### src/rtl/riscv_pkg.sv
// Shared RV32I constants for the load formatter, ALU control and main control.
package riscv_pkg;

  localparam int XLEN = 32;

  localparam logic [2:0] F3_LB  = 3'b000;
  localparam logic [2:0] F3_LH  = 3'b001;
  localparam logic [2:0] F3_LW  = 3'b010;
  localparam logic [2:0] F3_LBU = 3'b100;
  localparam logic [2:0] F3_LHU = 3'b101;

endpackage

### src/rtl/load_lane_select.sv
// Picks the addressed byte and halfword out of a little-endian memory word.
module load_lane_select (
  input  logic [31:0] RawMem,
  input  logic [1:0]  ByteOff,
  output logic [7:0]  lane_byte,
  output logic [15:0] lane_half
);

  always_comb begin
    lane_byte = RawMem[7:0];
    case (ByteOff)
      2'd0: lane_byte = RawMem[7:0];
      2'd1: lane_byte = RawMem[15:8];
      2'd2: lane_byte = RawMem[23:16];
      2'd3: lane_byte = RawMem[31:24];
      default: lane_byte = RawMem[7:0];
    endcase
  end

  // Halfword lane uses only the upper offset bit; an odd offset is flagged upstream.
  assign lane_half = ByteOff[1] ? RawMem[31:16] : RawMem[15:0];

endmodule

### src/rtl/mem_sign_extender.sv
// Load-data formatter: lane select, zero/sign extension and alignment/encoding flags.
module mem_sign_extender
  import riscv_pkg::*;
#(
  parameter int XLEN    = riscv_pkg::XLEN,
  parameter bit REG_OUT = 1'b1
) (
  input  logic            clk,
  input  logic            reset,
  input  logic [XLEN-1:0] RawMem,
  input  logic [1:0]      ByteOff,
  input  logic [2:0]      funct3,
  input  logic            MemRdSignExtend,
  output logic [XLEN-1:0] ExtendedMem,
  output logic            Misaligned,
  output logic            IllegalF3
);

  logic [7:0]      lane_byte;
  logic [15:0]     lane_half;
  logic [XLEN-1:0] ext_d;
  logic            mis_d;
  logic            ill_d;

  load_lane_select u_lane_select (
    .RawMem    (RawMem),
    .ByteOff   (ByteOff),
    .lane_byte (lane_byte),
    .lane_half (lane_half)
  );

  always_comb begin
    ext_d = RawMem;
    mis_d = 1'b0;
    ill_d = 1'b0;
    if (MemRdSignExtend) begin
      case (funct3)
        F3_LB:  ext_d = {{24{lane_byte[7]}}, lane_byte};
        F3_LBU: ext_d = {24'b0, lane_byte};
        F3_LH: begin
          ext_d = {{16{lane_half[15]}}, lane_half};
          mis_d = ByteOff[0];
        end
        F3_LHU: begin
          ext_d = {16'b0, lane_half};
          mis_d = ByteOff[0];
        end
        F3_LW:  mis_d = |ByteOff;
        3'b011, 3'b110, 3'b111: ill_d = 1'b1;
        default: ill_d = 1'b1;
      endcase
    end
  end

  generate
    if (REG_OUT) begin : g_reg
      always_ff @(posedge clk) begin
        if (reset) begin
          ExtendedMem <= '0;
          Misaligned  <= 1'b0;
          IllegalF3   <= 1'b0;
        end else begin
          ExtendedMem <= ext_d;
          Misaligned  <= mis_d;
          IllegalF3   <= ill_d;
        end
      end
    end else begin : g_comb
      assign ExtendedMem = ext_d;
      assign Misaligned  = mis_d;
      assign IllegalF3   = ill_d;
    end
  endgenerate

endmodule

### config.mk
export PLATFORM = ihp-sg13g2
export DESIGN_NAME = mem_sign_extender
export DESIGN_NICKNAME = d
export VERILOG_FILES = /design/src/rtl/riscv_pkg.sv /design/src/rtl/load_lane_select.sv /design/src/rtl/mem_sign_extender.sv
export SDC_FILE = /design/constraint.sdc
export NUM_CORES = 1
export LEC_CHECK = 0
export BUFFER_PORTS_ARGS = -buffer_cell sg13g2_buf_2
export CAP_MARGIN = 20
export CORE_MARGIN = 20
export CORE_UTILIZATION = 55
export DETAILED_ROUTE_END_ITERATION = 16
export GPL_ROUTABILITY_DRIVEN = 1
export GPL_TIMING_DRIVEN = 0
export MAX_ROUTING_LAYER = Metal4
export PLACE_DENSITY = 0.86
export SLEW_MARGIN = 20
export SYNTH_ARGS = -nofsm -noshare
export SYNTH_HDL_FRONTEND = slang
export SYNTH_HIERARCHICAL = 1
export SYNTH_SLANG_ARGS = --single-unit
export TNS_END_PERCENT = 10
### constraint.sdc
create_clock -name clk -period 1.49 [get_ports clk]
set_clock_uncertainty 0.15 [all_clocks]
set_input_delay 0 -clock clk [delete_from_list [all_inputs] [get_ports clk]]
set_output_delay 0 -clock clk [all_outputs]
set_load 0.1 [all_outputs]
### ihp-sg13g2_excerpts/config.mk
# Some lines of ihp-sg13g2/config.mk
# The design's config.mk overrides what is set with ?=.
export DONT_USE_CELLS += \
sg13g2_lgcp_1 \
sg13g2_sighold \
sg13g2_slgcp_1 \
sg13g2_dfrbp_2
export MIN_ROUTING_LAYER    ?= Metal2
export MAX_ROUTING_LAYER    ?= Metal5
### ihp-sg13g2_excerpts/tech.lef
# Some lines of ihp-sg13g2/lef/sg13g2_tech.lef
LAYER Metal2
  TYPE ROUTING ;
  DIRECTION VERTICAL ;
  PITCH 0.48 ;
  WIDTH 0.20 ;
END Metal2
LAYER Metal3
  TYPE ROUTING ;
  DIRECTION HORIZONTAL ;
  PITCH 0.42 ;
  WIDTH 0.20 ;
END Metal3
LAYER Metal4
  TYPE ROUTING ;
  DIRECTION VERTICAL ;
  PITCH 0.48 ;
  WIDTH 0.20 ;
END Metal4
LAYER Metal5
  TYPE ROUTING ;
  DIRECTION HORIZONTAL ;
  PITCH 0.42 ;
  WIDTH 0.20 ;
END Metal5
# Some lines of ihp-sg13g2/lef/sg13g2_stdcell.lef
SITE CoreSite
  CLASS CORE ;
  SIZE 0.48 BY 3.78 ;
END CoreSite
### ihp-sg13g2_excerpts/setRC.tcl
# Some lines of ihp-sg13g2/setRC.tcl
# kohm/um and pF/um, for estimates until the routed wires are extracted.
set_layer_rc -layer Metal2 -resistance 2.53519E-03 -capacitance 1.69121E-04
set_layer_rc -layer Metal3 -resistance 1.54329E-03 -capacitance 1.82832E-04
set_layer_rc -layer Metal4 -resistance 6.31424E-04 -capacitance 1.66454E-04
set_layer_rc -layer Metal5 -resistance 6.84051E-04 -capacitance 8.57431E-05
set_wire_rc -signal -resistance 2.07259E-03 -capacitance 1.73072E-04
set_wire_rc -clock -resistance 2.48603E-03 -capacitance 1.44812E-04
### ihp-sg13g2_excerpts/cells.lib
/* Parts of the Liberty data used for synthesis and timing (excerpt, values as in the source).
   Cells: for some kinds of gate, the type with the most total area after synthesis (run 1). It also
   covers part of the worst setup path after layout (run 1). Delay tables are given for some arcs of
   that path. Other cells, attributes and tables are omitted. */
/* ihp-sg13g2/lib/sg13g2_stdcell_typ_1p20V_25C.lib */
library (sg13g2_stdcell_typ_1p20V_25C) {
  delay_model : table_lookup;
  capacitive_load_unit (1,pf);
  leakage_power_unit : "1pW";
  time_unit : "1ns";
  voltage_unit : "1V";
  nom_temperature : 25;
  nom_voltage : 1.2;
  operating_conditions (sg13g2_stdcell_typ_1p20V_25C) {
    process : 1;
    temperature : 25;
    voltage : 1.2;
  }
  lu_table_template (TIMING_DELAY_7x7ds1) {
    variable_1 : input_net_transition;
    variable_2 : total_output_net_capacitance;
  }
  cell (sg13g2_a21oi_2) {
    area : 14.5152;
    cell_leakage_power : 228.946;
    pin (Y) {
      direction : "output";
      function : "!((A1*A2)+B1)";
      max_capacitance : 0.6;
    }
    pin (A1) {
      direction : "input";
      capacitance : 0.00581304;
    }
    pin (A2) {
      direction : "input";
      capacitance : 0.00608028;
    }
    pin (B1) {
      direction : "input";
      capacitance : 0.00564011;
    }
  }
  cell (sg13g2_buf_2) {
    area : 9.072;
    pin (X) {
      direction : "output";
      function : "A";
      max_capacitance : 0.6;
      timing () {
        related_pin : "A";
        timing_sense : positive_unate;
        timing_type : combinational;
        cell_rise (TIMING_DELAY_7x7ds1) {
          index_1 ("0.0186, 0.0966, 0.174, 0.3294, 0.6408, 1.263, 2.5074");
          index_2 ("0.001, 0.0468, 0.078, 0.1296, 0.216, 0.36, 0.6");
          values ( \
            "0.0560683, 0.126202, 0.169967, 0.241918, 0.362315, 0.562233, 0.895548", \
            "0.0935084, 0.164723, 0.20844, 0.280341, 0.400506, 0.601202, 0.934418", \
            "0.117733, 0.190429, 0.234213, 0.306203, 0.42641, 0.626761, 0.960431", \
            "0.152792, 0.229717, 0.272788, 0.344359, 0.46425, 0.664215, 0.997503", \
            "0.200937, 0.287749, 0.330368, 0.401223, 0.520785, 0.719891, 1.05289", \
            "0.26609, 0.368462, 0.411913, 0.48229, 0.601108, 0.800279, 1.13212", \
            "0.354724, 0.48041, 0.528316, 0.600564, 0.719995, 0.917843, 1.24889" \
          );
        }
      }
    }
    pin (A) {
      direction : "input";
      capacitance : 0.00261926;
    }
  }
  cell (sg13g2_dfrbpq_1) {
    area : 48.9888;
    cell_leakage_power : 510.516;
    pin (Q) {
      direction : "output";
      function : "IQ";
      max_capacitance : 0.3;
    }
    pin (CLK) {
      direction : "input";
      capacitance : 0.00276968;
    }
    pin (D) {
      direction : "input";
      capacitance : 0.00141962;
    }
    pin (RESET_B) {
      direction : "input";
      capacitance : 0.00508666;
    }
    ff (IQ,IQN) {
      clear : "RESET_B'";
      clocked_on : "CLK";
      next_state : "D";
    }
  }
  cell (sg13g2_mux2_1) {
    area : 18.144;
    cell_leakage_power : 246.339;
    pin (X) {
      direction : "output";
      function : "(!S*A0)+(S*A1)";
      max_capacitance : 0.3;
    }
    pin (A0) {
      direction : "input";
      capacitance : 0.00278055;
    }
    pin (A1) {
      direction : "input";
      capacitance : 0.00288461;
    }
    pin (S) {
      direction : "input";
      capacitance : 0.00505031;
    }
  }
  cell (sg13g2_mux4_1) {
    area : 38.1024;
    pin (X) {
      direction : "output";
      function : "(A0*(!S0*!S1))+(A1*(S0*!S1))+(A2*(!S0*S1))+(A3*(S0*S1))";
      max_capacitance : 0.3;
      timing () {
        related_pin : "A0";
        timing_sense : positive_unate;
        timing_type : combinational;
        cell_rise (TIMING_DELAY_7x7ds1) {
          index_1 ("0.0186, 0.0966, 0.174, 0.3294, 0.6408, 1.263, 2.5074");
          index_2 ("0.001, 0.0234, 0.039, 0.0648, 0.108, 0.18, 0.3");
          values ( \
            "0.137493, 0.217175, 0.262142, 0.334386, 0.454458, 0.654346, 0.987523", \
            "0.170446, 0.250263, 0.295247, 0.367682, 0.487883, 0.687882, 1.02145", \
            "0.198003, 0.278768, 0.323773, 0.39624, 0.516612, 0.716752, 1.04985", \
            "0.241796, 0.325088, 0.370227, 0.44293, 0.56334, 0.76339, 1.09627", \
            "0.309018, 0.397317, 0.443216, 0.515932, 0.636203, 0.836195, 1.16918", \
            "0.405084, 0.503483, 0.551512, 0.624493, 0.744973, 0.944936, 1.27788", \
            "0.533364, 0.65156, 0.703258, 0.778146, 0.899907, 1.09989, 1.43168" \
          );
        }
      }
    }
    pin (A0) {
      direction : "input";
      capacitance : 0.0027824;
    }
    pin (A1) {
      direction : "input";
      capacitance : 0.00275974;
    }
    pin (A2) {
      direction : "input";
      capacitance : 0.00278105;
    }
    pin (A3) {
      direction : "input";
      capacitance : 0.00284281;
    }
    pin (S0) {
      direction : "input";
      capacitance : 0.00824878;
    }
    pin (S1) {
      direction : "input";
      capacitance : 0.00501805;
    }
  }
  cell (sg13g2_nand2_1) {
    area : 7.2576;
    cell_leakage_power : 81.2456;
    pin (Y) {
      direction : "output";
      function : "!(A*B)";
      max_capacitance : 0.3;
    }
    pin (A) {
      direction : "input";
      capacitance : 0.00288593;
    }
    pin (B) {
      direction : "input";
      capacitance : 0.00297812;
    }
  }
}
Word-level counts from Yosys, hierarchy flattened
Index checks and enable logic that the tools add are counted.

storage, ports and cells
  register bits after elaboration = 34
  bits in latches = 0
  RAM bits = 0
  memory bits (read-only) = 0
  input bits = 40
  output and inout port bits = 34
  logic and storage cells = 26
  memories = 0

operators by class
  add/sub/neg operators = 0
  multipliers = 0
  divide/modulo/power cells = 0
  magnitude comparators = 0
  eq/ne operators = 10
  shift operators = 0
  multiplexer cells = 6
  bitwise gates (word level) = 1
  reductions and logical operators = 6

operator list
  operator              count
  $pmux W32 S4          1
  $mux W32              1
  $pmux W8 S4           1
  $mux W16              1
  $eq A3 B3 Y1 const B  4
  $eq A3 B2 Y1 const B  2
  $reduce_or A2 Y1      3
  $eq A2 B2 Y1 const B  2
  $eq A3 B1 Y1 const B  1
  $logic_not A3 Y1      1
  $reduce_or A3 Y1      1
  $eq A2 B1 Y1 const B  1
  $logic_not A2 Y1      1
  $pmux W1 S2           1
  $mux W1               1
  $not A1 Y1            1

Depth between registers and ports, before layout
Gate-level depths: netlist (run 1).

  word-level depth = 4
  gate-level depth with buffers = 8
  depth with buffers taken out = 4

By module
Netlist (run 1), hierarchy kept.

modules (own cells, without submodules)
  module             instances  cells an instance  area each (um2)  sequential area each (um2)
  mem_sign_extender  1          150                2832.1           1665.6
  load_lane_select   1          28                 729.4            0.0

Least setup slack after synthesis (run 1)
No wires, ideal clock.

  kind = input port to flip-flop
  start point = in ByteOff[1]
  end point = reg ExtendedMem[22]
  library setup time = 0.132 ns
  arrival time = 0.701 ns
  data required time = 1.208 ns
  path slack = 0.507 ns
  stages = 8
  buffers on the path = 4
  cells stage by stage = buf_16 -> buf_16 -> mux2_2 -> mux2_1 -> nand3_1 -> buf_4 -> buf_16 -> a21oi_2

between the ends
  elaborated cells on any way between the ends = 8
  those cells by class = eq/ne: 3; mux: 4; reduce/logical: 1

RTL lines
  what                     RTL line                 source
  from (decl)              mem_sign_extender.sv:11  input logic [1:0] ByteOff,
  $mux W16                 load_lane_select.sv:21   assign lane_half = ByteOff[1] ? RawMem[31:16] : RawMem[15:0];
  named net lane_half[15]  mem_sign_extender.sv:20  logic [15:0] lane_half;
  $pmux W32 S4             mem_sign_extender.sv:37  case (funct3)
  $mux W32                 mem_sign_extender.sv:36  if (MemRdSignExtend) begin
  to (signal assigned)     mem_sign_extender.sv:63  ExtendedMem <= ext_d;
  to (decl)                mem_sign_extender.sv:14  output logic [XLEN-1:0] ExtendedMem,

The timed path passes the listed nets, and every way through them passes these cells.
A chain may end at the register's enable or synchronous reset.

Worst setup path after layout (run 1)
  start point = in RawMem[7]
  end point = reg ExtendedMem[15]

between the ends
  longest elaborated chain between the ends = 3

RTL lines
  what                    RTL line                 source
  from (decl)             mem_sign_extender.sv:10  input logic [XLEN-1:0] RawMem,
  $pmux W8 S4             load_lane_select.sv:11   case (ByteOff)
  named net lane_byte[7]  mem_sign_extender.sv:19  logic [7:0] lane_byte;
  $pmux W32 S4            mem_sign_extender.sv:37
  $mux W32                mem_sign_extender.sv:36

The timed path passes the listed nets, and every way through them passes these cells.

The excerpt's cells in the synthesized netlist (run 1)
instances and area
  cell                           count  total area (um2)
  dfrbpq_1                       34     1665.6
  mux2_1                         18     326.6
  mux4_1                         8      304.8
  a21oi_2                        10     145.2
  nand2_1                        19     137.9
  buf_2                          6      54.4
  types not in the excerpt (20)  83     926.9
  total                          178    3561.4

Cell delays on the worst setup path of the routed design (run 1)
Loads are pin plus wire capacitance. Wire resistance can move a delay away from a plain table lookup.

launch
  kind = input port to flip-flop
  input arrival = 0.0000 ns

arcs
  cell           timing arc  edges       wire delay to the input (ns)  slew at the input (ns)  fanout  load capacitance (pF)  cell delay (ns)
  dlygate4sd3_1  A->X        rise->rise  0.0000                        0.0000                  1       0.0102                 0.3672
  buf_2          A->X        rise->rise  0.0002                        0.0604                  3       0.0164                 0.0998
  mux4_1         A0->X       rise->rise  0.0004                        0.0448                  3       0.0159                 0.2016
  nor2b_2        B_N->Y      rise->rise  0.0003                        0.0845                  5       0.0242                 0.1792
  buf_1          A->X        rise->rise  0.0005                        0.1209                  1       0.0050                 0.1014
  a22oi_1        A2->Y       rise->fall  0.0000                        0.0334                  1       0.0046                 0.0694
  o21ai_1        A2->Y       fall->rise  0.0000                        0.0766                  1       0.0026                 0.0921
  dlygate4sd3_1  A->X        rise->rise  0.0000                        0.0703                  1       0.0061                 0.3898

end of the path
  arrival time = 1.5019 ns
  data required time = 1.4467 ns
  path slack = -0.0552 ns

==> results of run 1 <==
flip-flops by register name, indices dropped and copies added (netlist names):
register	count
Misaligned	1
IllegalF3	1
ExtendedMem	32
repair_timing:
| item | 4_1_cts | 5_1_grt |
|---|---|---|
| setup buffers | 0 | 8 |
| resized for setup | 0 | 16 |
| hold endpoints to repair | 34 | 0 |
| hold buffers | 48 | 0 |
| endpoints found under the setup margin | 0 | 16 |
critical path, cell delays in order:
cell and delay, ns:
dlygate4sd3_1 0.37, buf_2 0.10, mux4_1 0.20, nor2b_2 0.18, buf_1 0.10, a22oi_1 0.07
o21ai_1 0.09, dlygate4sd3_1 0.39
cells by family after synthesis:
| family | count (synthesis) | share of synthesized area, % |
|---|---|---|
| compound gates | 37 | 11.3 |
| buf+inv | 17 | 7.54 |
| flops | 34 | 46.8 |
| mux | 32 | 21.1 |
| other cells | 1 | 0.204 |
| simple gates | 57 | 13.1 |
routing by layer:
layer	GRT usage [%]	wire [um]	up-vias
Metal5	-	0	-
Metal4	1.70	1480	0
Metal3	13.6	4480	223
Metal2	29.7	6360	1064
Metal1	-	-	1001
worst max path at each step:
stage | from | to | cells after the start | slack, ns
floorplan | ByteOff[1] | ExtendedMem[22] | 8 | 0.51
global placement | ByteOff[1] | ExtendedMem[22] | 9 | 0.34
detailed placement | ByteOff[1] | ExtendedMem[30] | 10 | 0.06
CTS | RawMem[7] | ExtendedMem[11] | 7 | 0.009
global route | RawMem[7] | ExtendedMem[15] | 8 | -0.08
finish | RawMem[7] | ExtendedMem[15] | 8 | -0.06
stage by stage:
stage	utilization (%)	std cells	setup slack [ns]	hold WS, ns	instance area [um^2]
after global placement	73.5	283	0.338	0.0305	4450
after CTS	90.4	357	0.00911	0.0254	5480
after floorplan	-	211	0.507	-0.0624	3800
after detailed placement	74.8	294	0.0622	0.0386	4530
after global routing	91.8	364	-0.0828	0.0884	5560
final	91.8	364	-0.0552	0.0730	5560
cells in the mapped netlist:
| cell type | n | share of area (%) |
|---|---|---|
| inv_1 | 2 | 0.31 |
| o21ai_1 | 9 | 2.3 |
| dfrbpq_1 | 34 | 47 |
| nand2b_1 | 1 | 0.25 |
| a21oi_2 | 10 | 4.1 |
| buf_2 | 6 | 1.5 |
| buf_4 | 1 | 0.41 |
| buf_8 | 1 | 0.66 |
| or2_1 | 1 | 0.25 |
| tiehi | 1 | 0.20 |
| nand2_2 | 1 | 0.31 |
| nor3_1 | 8 | 2.0 |
| nand3_1 | 8 | 2.0 |
| nor2b_1 | 2 | 0.51 |
| nor2b_2 | 2 | 0.71 |
| mux4_1 | 8 | 8.6 |
| mux2_1 | 18 | 9.2 |
| nor2_1 | 14 | 2.9 |
| a22oi_1 | 6 | 1.8 |
| buf_16 | 3 | 3.8 |
| mux2_2 | 6 | 3.4 |
| nand2_1 | 19 | 3.9 |
| inv_2 | 1 | 0.20 |
| buf_1 | 3 | 0.61 |
| a21oi_1 | 12 | 3.1 |
| nor2_2 | 1 | 0.31 |
area by class of cell:
type                    count  share of cell area (%)
clock buffers               9                    2.35
flip-flops and latches     34                    30.0
multi-input cells         126                    29.2
tie cells                  34                    4.44
plain buffers              14                    4.70
repair buffers            138                    28.5
inverters                   3                   0.326
clock inverters             6                   0.587
report_power, final:
part	internal (mW)	switching, mW
registers	1.29	0.0108
logic	0.247	0.393
clock network	0.234	0.259
==> impl_metrics.csv, run 1 <==
group,metric,value,unit
clocking,root_buffer,"buf_4",
clocking,cts_tree,"built",
yosys,syn_inst,178,
sta,slew_headroom,89.4,%
layout,area_growth,56.1,%
pwr,power_density,439,nW/um^2
layout,drive_above_1_share,33.5,%
grt,grt-ovfl-total,0,
floorplan,die_area,14500,um^2
sta,drv_fanout,0,
critical_path,required,1.45,ns
grt,grtUsageTotal,14.9,%
critical_path,end_kind,"flip-flop",
floorplan,dieWidth,120,um
pwr,finalPower,2.44,mW
placed_design,gp_congestion,0.668,
placed_design,port_buffers,72,
drt,drc,0,
min_path,hold_path.class,"in2reg",
grt,grt_pass1_vias,2089,
yosys,synth_warnings,4,
pwr,ir_drop,4.67,mV
sta,rsz0062_at_grt,"true",
drt,wl_per_cell,33.8,um
sta,period_minus_slack,1.55,ns
sta,final.period_utilization,104,%
yosys,ys_seq_area_share,46.8,%
floorplan,taps,0,
sta,tightest_slew,0.266,ns
layout,ff_latch_area,1670,um^2
drt,drt_iter0_drc,256,
sta,fin_tns_setup,-0.0582,ns
floorplan,pin_count,74,
critical_path,start_kind,"input pin",
clocking,path_clk_slew,0.04,ns
grt,antenna_found_initial,0,
critical_path,critical_path_class,"in2reg",
run_status,violations,"setup timing",
sta,drv_slew,0,
grt,grt_max_degree,9,
layout,fillCellCount,153,
sta,hold_viol,0,
critical_path,cp.arrival,1.50,ns
drt,drt_first_pass_iters,4,
layout,antenna_cells,0,
yosys,synth_area,3560,um^2
sta,setup_ws,-0.0552,ns
floorplan,core,6060,um^2
drt,via_per_inst,6.29,
layout,final_common_cell,"buf_2",
drt,wirelength,12300,um
yosys,avgSynthCellArea,20.0,um^2
yosys,yosys_register_bits,34,
layout,final_cell_mix,"buf_2 (83), dlygate4sd3_1 (44), dfrbpq_1 (34), tiehi (34), nand2_1 (19)",
placed_design,dp_hpwl,6750,um
layout,layout.nets,400,
sta,max_freq,0.647,GHz
drt,ant_nets,0,
layout,multi_input_area,1620,um^2
clocking,cts_buffers,9,
critical_path,crit_path_max_fanout,5,
min_path,hold_depth,4,
drt,vias,2288,
min_path,hold_path_end,"ExtendedMem[9]",
grt,grt_pass1_wl,16300,um
flow_run,maxCapViolations,0,
run_status,run_status,"finished, violations left",
clocking,cts.sinks,34,
yosys,ys_types,26,
sta,setup_violations,2,
floorplan,dieHeight,120,um
pwr,leakage,93.8,nW
floorplan,initial_core_util,58.8,%
clocking,clockBufferDepth,2,
min_path,hold_path_startpoint,"funct3[0]",
floorplan,num_rows,20,
clocking,cts.htree.levels,3,
(Power assumes the default switching activity.)
==> inputs of run 2 (changes only) <==
- ABC_CLOCK_PERIOD_IN_PS: not set -> 1490
- BUFFER_PORTS_ARGS: -buffer_cell sg13g2_buf_2 -> -buffer_cell sg13g2_buf_4
==> run 2 against run 1 <==
Effect of this change: the flow now stops in global routing; synthesized area unchanged; synthesized cell count is the same.
==> impl_metrics.csv, run 2 <==
group,metric,value,unit
yosys,syn_inst,178,
clocking,cts_resized,0,
yosys,ys_top_cells_by_count,"dfrbpq_1 (34), nand2_1 (19), mux2_1 (18)",
floorplan,initial_core_util,58.8,%
yosys,ys_seq_area_share,46.8,%
clocking,root_buffer,"buf_4",
run_status,lastStage,"global routing",
run_status,run_status,"stopped before the end",
floorplan,pin_count,74,
yosys,synth_area,3560,um^2
clocking,clockBufferDepth,2,
grt,grt_max_degree,9,
placed_design,gp_congestion,0.669,
yosys,yosysMostFrequentCell,"dfrbpq_1",
floorplan,dieWidth,120,um
placed_design,dp_hpwl,6760,um
clocking,cts_hold_buffers,46,
yosys,avgSynthCellArea,20.0,um^2
yosys,yosys_register_bits,34,
clocking,cts.sinks,34,
yosys,synth_warnings,4,
sta,worst-ep-kind,"sequential cell input",
floorplan,num_rows,20,
grt,antenna_found_initial,0,
yosys,synthFlopType,"dfrbpq_1",
placed_design,port_buffers,72,
floorplan,dieHeight,120,um
run_status,stop_error,"[ERROR DPL-0033] detailed placement checks failed during check placement.",
clocking,cts_setup_buffers,0,
yosys,ys_types,26,
yosys,synth.top_cell.area_share,46.8,%
yosys,yosys-top-cells-area,"dfrbpq_1 (47%), mux2_1 (9.2%), mux4_1 (8.6%)",
clocking,cts_buffers,9,
yosys,synth_top_area_cell,"dfrbpq_1",
clocking,cts.htree.levels,3,
sta,crit_endpoint,"ExtendedMem[19]$_SDFF_PP0_/D",
-- run 2: cell counts after synthesis --
Identical to the previous run, type by type.
-- run 2: stage by stage --
step                      util (%)  hold slack [ns]  instances  area [um^2]  setup slack, ns
after floorplan                  -          -0.0624        211         3800            0.507
after global placement        80.0           0.0271        283         4850            0.339
after detailed placement      81.3           0.0268        294         4930           0.0809
after CTS                     96.4            0.119        355         5840           0.0187
-- run 2: kinds of logic after synthesis --
family / after synthesis / synth area share, %
flip-flops: 34 / 46.8
multiplexers: 32 / 21.1
other: 1 / 0.204
buffers and inverters: 17 / 7.54
AO/OA/AOI/OAI: 37 / 11.3
AND/OR/NAND/NOR: 57 / 13.1
==> inputs of run 3 (changes only) <==
- CORE_UTILIZATION: 55 -> 40
- MAX_ROUTING_LAYER: Metal4 -> not set
- PLACE_DENSITY: 0.86 -> not set
- PLACE_DENSITY_LB_ADDON: not set -> 0.15
==> run 3 against run 2 <==
Effect of this change: the flow now finishes without violations.
==> impl_metrics.csv, run 3 (same netlist as run 1, synthesis figures left out) <==
group,metric,value,unit
grt,grt-ovfl-total,0,
critical_path,required,1.45,ns
layout,fin_util,70.4,%
sta,hold-worst-slack,0.0417,ns
critical_path,cp.arrival,1.40,ns
critical_path,start_kind,"input pin",
layout,final_common_cell,"buf_4",
floorplan,dieHeight,134,um
floorplan,initial_core_util,41.7,%
floorplan,core,8530,um^2
layout,top_register,"ExtendedMem",
sta,fin_tns_setup,0,ns
clocking,cts_buffers,9,
grt,grtUsageTotal,7.49,%
placed_design,port_buffers,72,
drt,via_per_inst,5.20,
grt,grt_max_degree,9,
sta,setup_violations,0,
clocking,cts_tree,"built",
grt,grt_util_metal3,11.4,%
layout,layout.nets,401,
grt,grt_pass1_wl,14300,um
floorplan,taps,0,
sta,period_minus_slack,1.44,ns
critical_path,end_kind,"flip-flop",
drt,ant_nets,0,
drt,wl_metal2,5120,um
critical_path,crit_start,"reset",
drt,drt_iter0_drc,98,
floorplan,die_area,18100,um^2
min_path,hold_path.class,"in2reg",
drt,wirelength,9630,um
layout,antenna_cells,0,
floorplan,num_rows,24,
sta,rsz0062_at_grt,"false",
drt,wl_per_cell,26.4,um
grt,grt.busiest_layer,"Metal2",
layout,fillCellCount,379,
layout,largest_register_ffs,32,
pwr,ir_drop,3.39,mV
pwr,leakage,222,nW
grt,antenna_found_initial,0,
clocking,root_buffer,"buf_4",
layout,ff_latch_area,1670,um^2
flow_run,maxCapViolations,0,
layout,area_growth,68.6,%
sta,max_freq,0.693,GHz
clocking,clockBufferDepth,2,
drt,drc,0,
sta,drv_fanout,0,
floorplan,dieWidth,134,um
sta,hold_viol,0,
clocking,path_clk_slew,0.04,ns
layout,reg_top3,"ExtendedMem (32), IllegalF3 (1), Misaligned (1)",
layout,multi_input_area,1620,um^2
grt,use_metal2,19.6,%
clocking,cts.sinks,34,
critical_path,crit_path_max_fanout,8,
sta,final.period_utilization,96.8,%
floorplan,pin_count,74,
sta,slew_headroom,86.6,%
layout,final_cell_mix,"buf_4 (83), dlygate4sd3_1 (55), dfrbpq_1 (34), tiehi (34), nand2_1 (19)",
drt,drt_first_pass_iters,4,
pwr,power_density,406,nW/um^2
run_status,run_status,"complete, no violations",
critical_path,critical_path_class,"in2reg",
sta,tightest_slew,0.336,ns
drt,wl_metal3,4200,um
clocking,cts.htree.levels,3,
placed_design,gp_congestion,0.523,
drt,vias,1899,
grt,grt_pass1_vias,2014,
grt,grtUsagemetal4,0,%
placed_design,dp_hpwl,7060,um
layout,drive_above_1_share,31.8,%
drt,wl_metal4,309,um
sta,drv_slew,0,
min_path,hold_path_startpoint,"funct3[1]",
run 3: through the flow:
step / instances / setup slack (ns) / total power, mW / cell area [um^2]
after global placement: 283 / 0.320 / 1.88 / 4850
after global routing: 365 / 0.0284 / 2.53 / 6010
after CTS: 364 / 0.0230 / 2.45 / 5990
final: 365 / 0.0474 / 2.44 / 6010
after detailed placement: 294 / 0.0660 / 1.89 / 4930
after floorplan: 211 / 0.507 / 1.70 / 3800
run 3: what timing repair did:
action / CTS / global route
setup buffers: 0 / 1
endpoints found under the hold margin: 34 / 0
endpoints found under the setup margin: 0 / 5
gates resized for setup: 0 / 2
hold buffers: 55 / 0
run 3: layer usage:
layer | share of wire (%) | vias to the layer above
Metal5 | 0 | -
Metal1 | - | 1007
Metal4 | 3.2 | 0
Metal2 | 53 | 853
Metal3 | 44 | 39
run 3: path summary, 6_finish.rpt:
kind / endpoint / slack [ns] / cells past startpoint
worst max-delay path: ExtendedMem[13] / 0.05 / 8
worst min-delay path: ExtendedMem[18] / 0.04 / 5
run 3: layout make-up:
type,count,share of cell area (%)
multi-input combinational,126,27.0
inverter,3,0.302
timing repair buffer,139,34.0
buffer,14,4.17
clock buffer,9,2.18
sequential,34,27.7
tie,34,4.11
clock inverter,6,0.544
run 3: power by group:
part           total (mW)  internal, mW  switching [mW]
clock               0.465         0.233           0.231
sequential           1.31          1.30          0.0108
combinational       0.667         0.303           0.364
run 3: critical path, stage by stage:
cell and delay (ns):
dlygate4sd3_1 0.36, buf_2 0.11, inv_2 0.05, buf_1 0.20, nand2_2 0.08, buf_4 0.11
o21ai_1 0.10, dlygate4sd3_1 0.39
==> inputs of run 4 (changes only) <==
- PLACE_DENSITY: not set -> 0.66
- PLACE_DENSITY_LB_ADDON: 0.15 -> not set
==> run 4 against run 3 <==
Effect of this change: setup slack lost 0.012 ns; first-iteration DRC count decreased by 39%; routed wire length shrank 2.6%; non-clock buffer count up 1; core utilization up 0.28 points; via count shrank 1.1%; clock-buffer cell count unchanged; maximum frequency fell by 0.85%; total power is 0.33% lower; flip-flop and latch count did not move; critical path depth unchanged; critical endpoint is now ExtendedMem[15].
==> impl_metrics.csv, run 4 (same netlist as run 1, synthesis figures left out) <==
group,metric,value,unit
run_status,run_status,"complete, no violations",
sta,setup_violations,0,
floorplan,pin_count,74,
flow_run,maxCapViolations,0,
sta,hold_viol,0,
pwr,leakage,217,nW
floorplan,die_area,18100,um^2
sta,final.period_utilization,97.6,%
sta,rsz0062_at_grt,"false",
sta,hold-worst-slack,0.0154,ns
placed_design,gp_congestion,0.507,
critical_path,cp.arrival,1.41,ns
grt,antenna_found_initial,0,
clocking,cts_setup_buffers,0,
drt,ant_nets,0,
critical_path,required,1.45,ns
pwr,switchingPower,0.595,mW
floorplan,dieWidth,134,um
critical_path,crit_path_end,"ExtendedMem[15]",
critical_path,critical_path_class,"in2reg",
layout,largest_register_ffs,32,
critical_path,cp.depth,8,
floorplan,initial_core_util,41.7,%
grt,grtUsageTotal,7.28,%
layout,reg_top3,"ExtendedMem (32), IllegalF3 (1), Misaligned (1)",
sta,setup_ws,0.0351,ns
critical_path,crit_start,"funct3[1]",
floorplan,taps,0,
pwr,power_density,403,nW/um^2
pwr,p_int,1.83,mW
clocking,cts.htree.levels,3,
grt,grt_pass1_wl,14000,um
placed_design,place_ws,0.0878,ns
sta,slew_headroom,86.8,%
clocking,cts_buffers,9,
drt,wirelength,9380,um
pwr,ir_drop,3.38,mV
drt,drc,0,
critical_path,critical_path.top_delay_family,"buffers and inverters",
floorplan,num_rows,24,
placed_design,port_buffers,72,
layout,finalNonFillerCells,366,
grt,grt_max_degree,9,
drt,drt_first_pass_iters,4,
floorplan,core,8530,um^2
critical_path,cp_num_buf_inv,5,
sta,max_freq,0.687,GHz
sta,fin_tns_setup,0,ns
pwr,p_clk_share,18.8,%
clocking,root_buffer,"buf_4",
sta,tightest_slew,0.331,ns
layout,layout.nets,402,
pwr,swShare,24.5,%
sta,period_minus_slack,1.45,ns
placed_design,dp_cells,294,
critical_path,end_kind,"flip-flop",
layout,drive_above_1_share,31.4,%
floorplan,dieHeight,134,um
grt,grt-ovfl-total,0,
layout,final_cell_mix,"buf_4 (83), dlygate4sd3_1 (57), dfrbpq_1 (34), tiehi (34), nand2_1 (19)",
layout,final_common_cell,"buf_4",
critical_path,cp_slowest_cell,"dlygate4sd3_1",
drt,vias,1879,
sta,drv_fanout,0,
grt,grt_pass1_vias,2030,
drt,drt_iter0_drc,60,
clocking,cts_tree,"built",
placed_design,dp_hpwl,6920,um
pwr,power.share.sequential,53.8,%
layout,antenna_cells,0,
drt,via_per_inst,5.13,
sta,drv_slew,0,
critical_path,crit_chain,"buf_4 > nand2b_1 > buf_1 > buf_1 > nand3_1 > dlygate4sd3_1 > o21ai_1 > dlygate4sd3_1",
min_path,hold_path.class,"in2reg",
pwr,pwr-share-comb,27.4,%
layout,area_growth,69.3,%
drt,wl_per_cell,25.6,um
clocking,clockBufferDepth,2,
clocking,path_clk_slew,0.04,ns
critical_path,crit_path_max_fanout,8,
layout,top_register,"ExtendedMem",
layout,fillCellCount,397,
clocking,cts.sinks,34,
critical_path,start_kind,"input pin",
critical_path,slowest_delay,0.39,ns
pwr,finalPower,2.43,mW
run 4: cell count changes in the layout (fill, tap and decap cells not counted):
cell	change
buf_2	-1
dlygate4sd3_1	+2
run 4: repair_timing:
item / in CTS / in global routing
endpoints found under the setup margin: 0 / 9
endpoints found under the hold margin: 34 / 0
resized for setup: 0 / 3
hold buffers: 57 / 0
run 4: cell type report:
| type | instances | area (um^2) | share of cell area [%] |
|---|---|---|---|
| plain buffers | 14 | 256 | 4.24 |
| tie cells | 34 | 247 | 4.09 |
| repair buffers | 140 | 2060 | 34.2 |
| flip-flops and latches | 34 | 1670 | 27.6 |
| clock inverters | 6 | 32.7 | 0.542 |
| multi-input cells | 126 | 1620 | 26.9 |
| clock buffers | 9 | 131 | 2.17 |
| inverters | 3 | 18.1 | 0.301 |
run 4: stage by stage:
step | area [um^2] | util, %
4_1_cts | 6020 | 70.5
5_1_grt | 6030 | 70.6
3_3_place_gp | 4850 | 56.8
2_1_floorplan | 3800 | -
6_report | 6030 | 70.6
3_5_place_dp | 4930 | 57.7
run 4: worst min path at each step:
stage	from	endpoint	slack (ns)	cells after the start
3_3_place_gp	RawMem[14]	ExtendedMem[14]	0.03	3
4_1_cts	MemRdSignExtend	ExtendedMem[27]	0.0006	5
5_1_grt	MemRdSignExtend	ExtendedMem[27]	0.01	5
6_report	MemRdSignExtend	ExtendedMem[27]	0.02	5
2_1_floorplan	funct3[1]	IllegalF3	-0.06	2
3_5_place_dp	RawMem[14]	ExtendedMem[14]	0.03	3
run 4: power by group through the flow:
stage / registers (mW) / clock network (mW) / logic, mW
3_5_place_dp: 1.32 / 0 / 0.565
5_1_grt: 1.31 / 0.517 / 0.699
6_report: 1.31 / 0.457 / 0.666
3_3_place_gp: 1.32 / 0 / 0.556
2_1_floorplan: 1.52 / 0 / 0.179
4_1_cts: 1.31 / 0.474 / 0.664
run 4: worst min-delay path: stages:
cell      delay [ns]
buf_4           0.07
nand2b_1        0.08
buf_2           0.10
nand2_1         0.05
a21oi_2         0.05
run 4: layer usage:
metal   vias to the layer above  wire [um]  global-route usage (%)
Metal5                        -          0                       0
Metal4                        0        212                   0.106
Metal3                       30       4170                    11.7
Metal1                     1011          -                       -
Metal2                      838       5000                    18.2
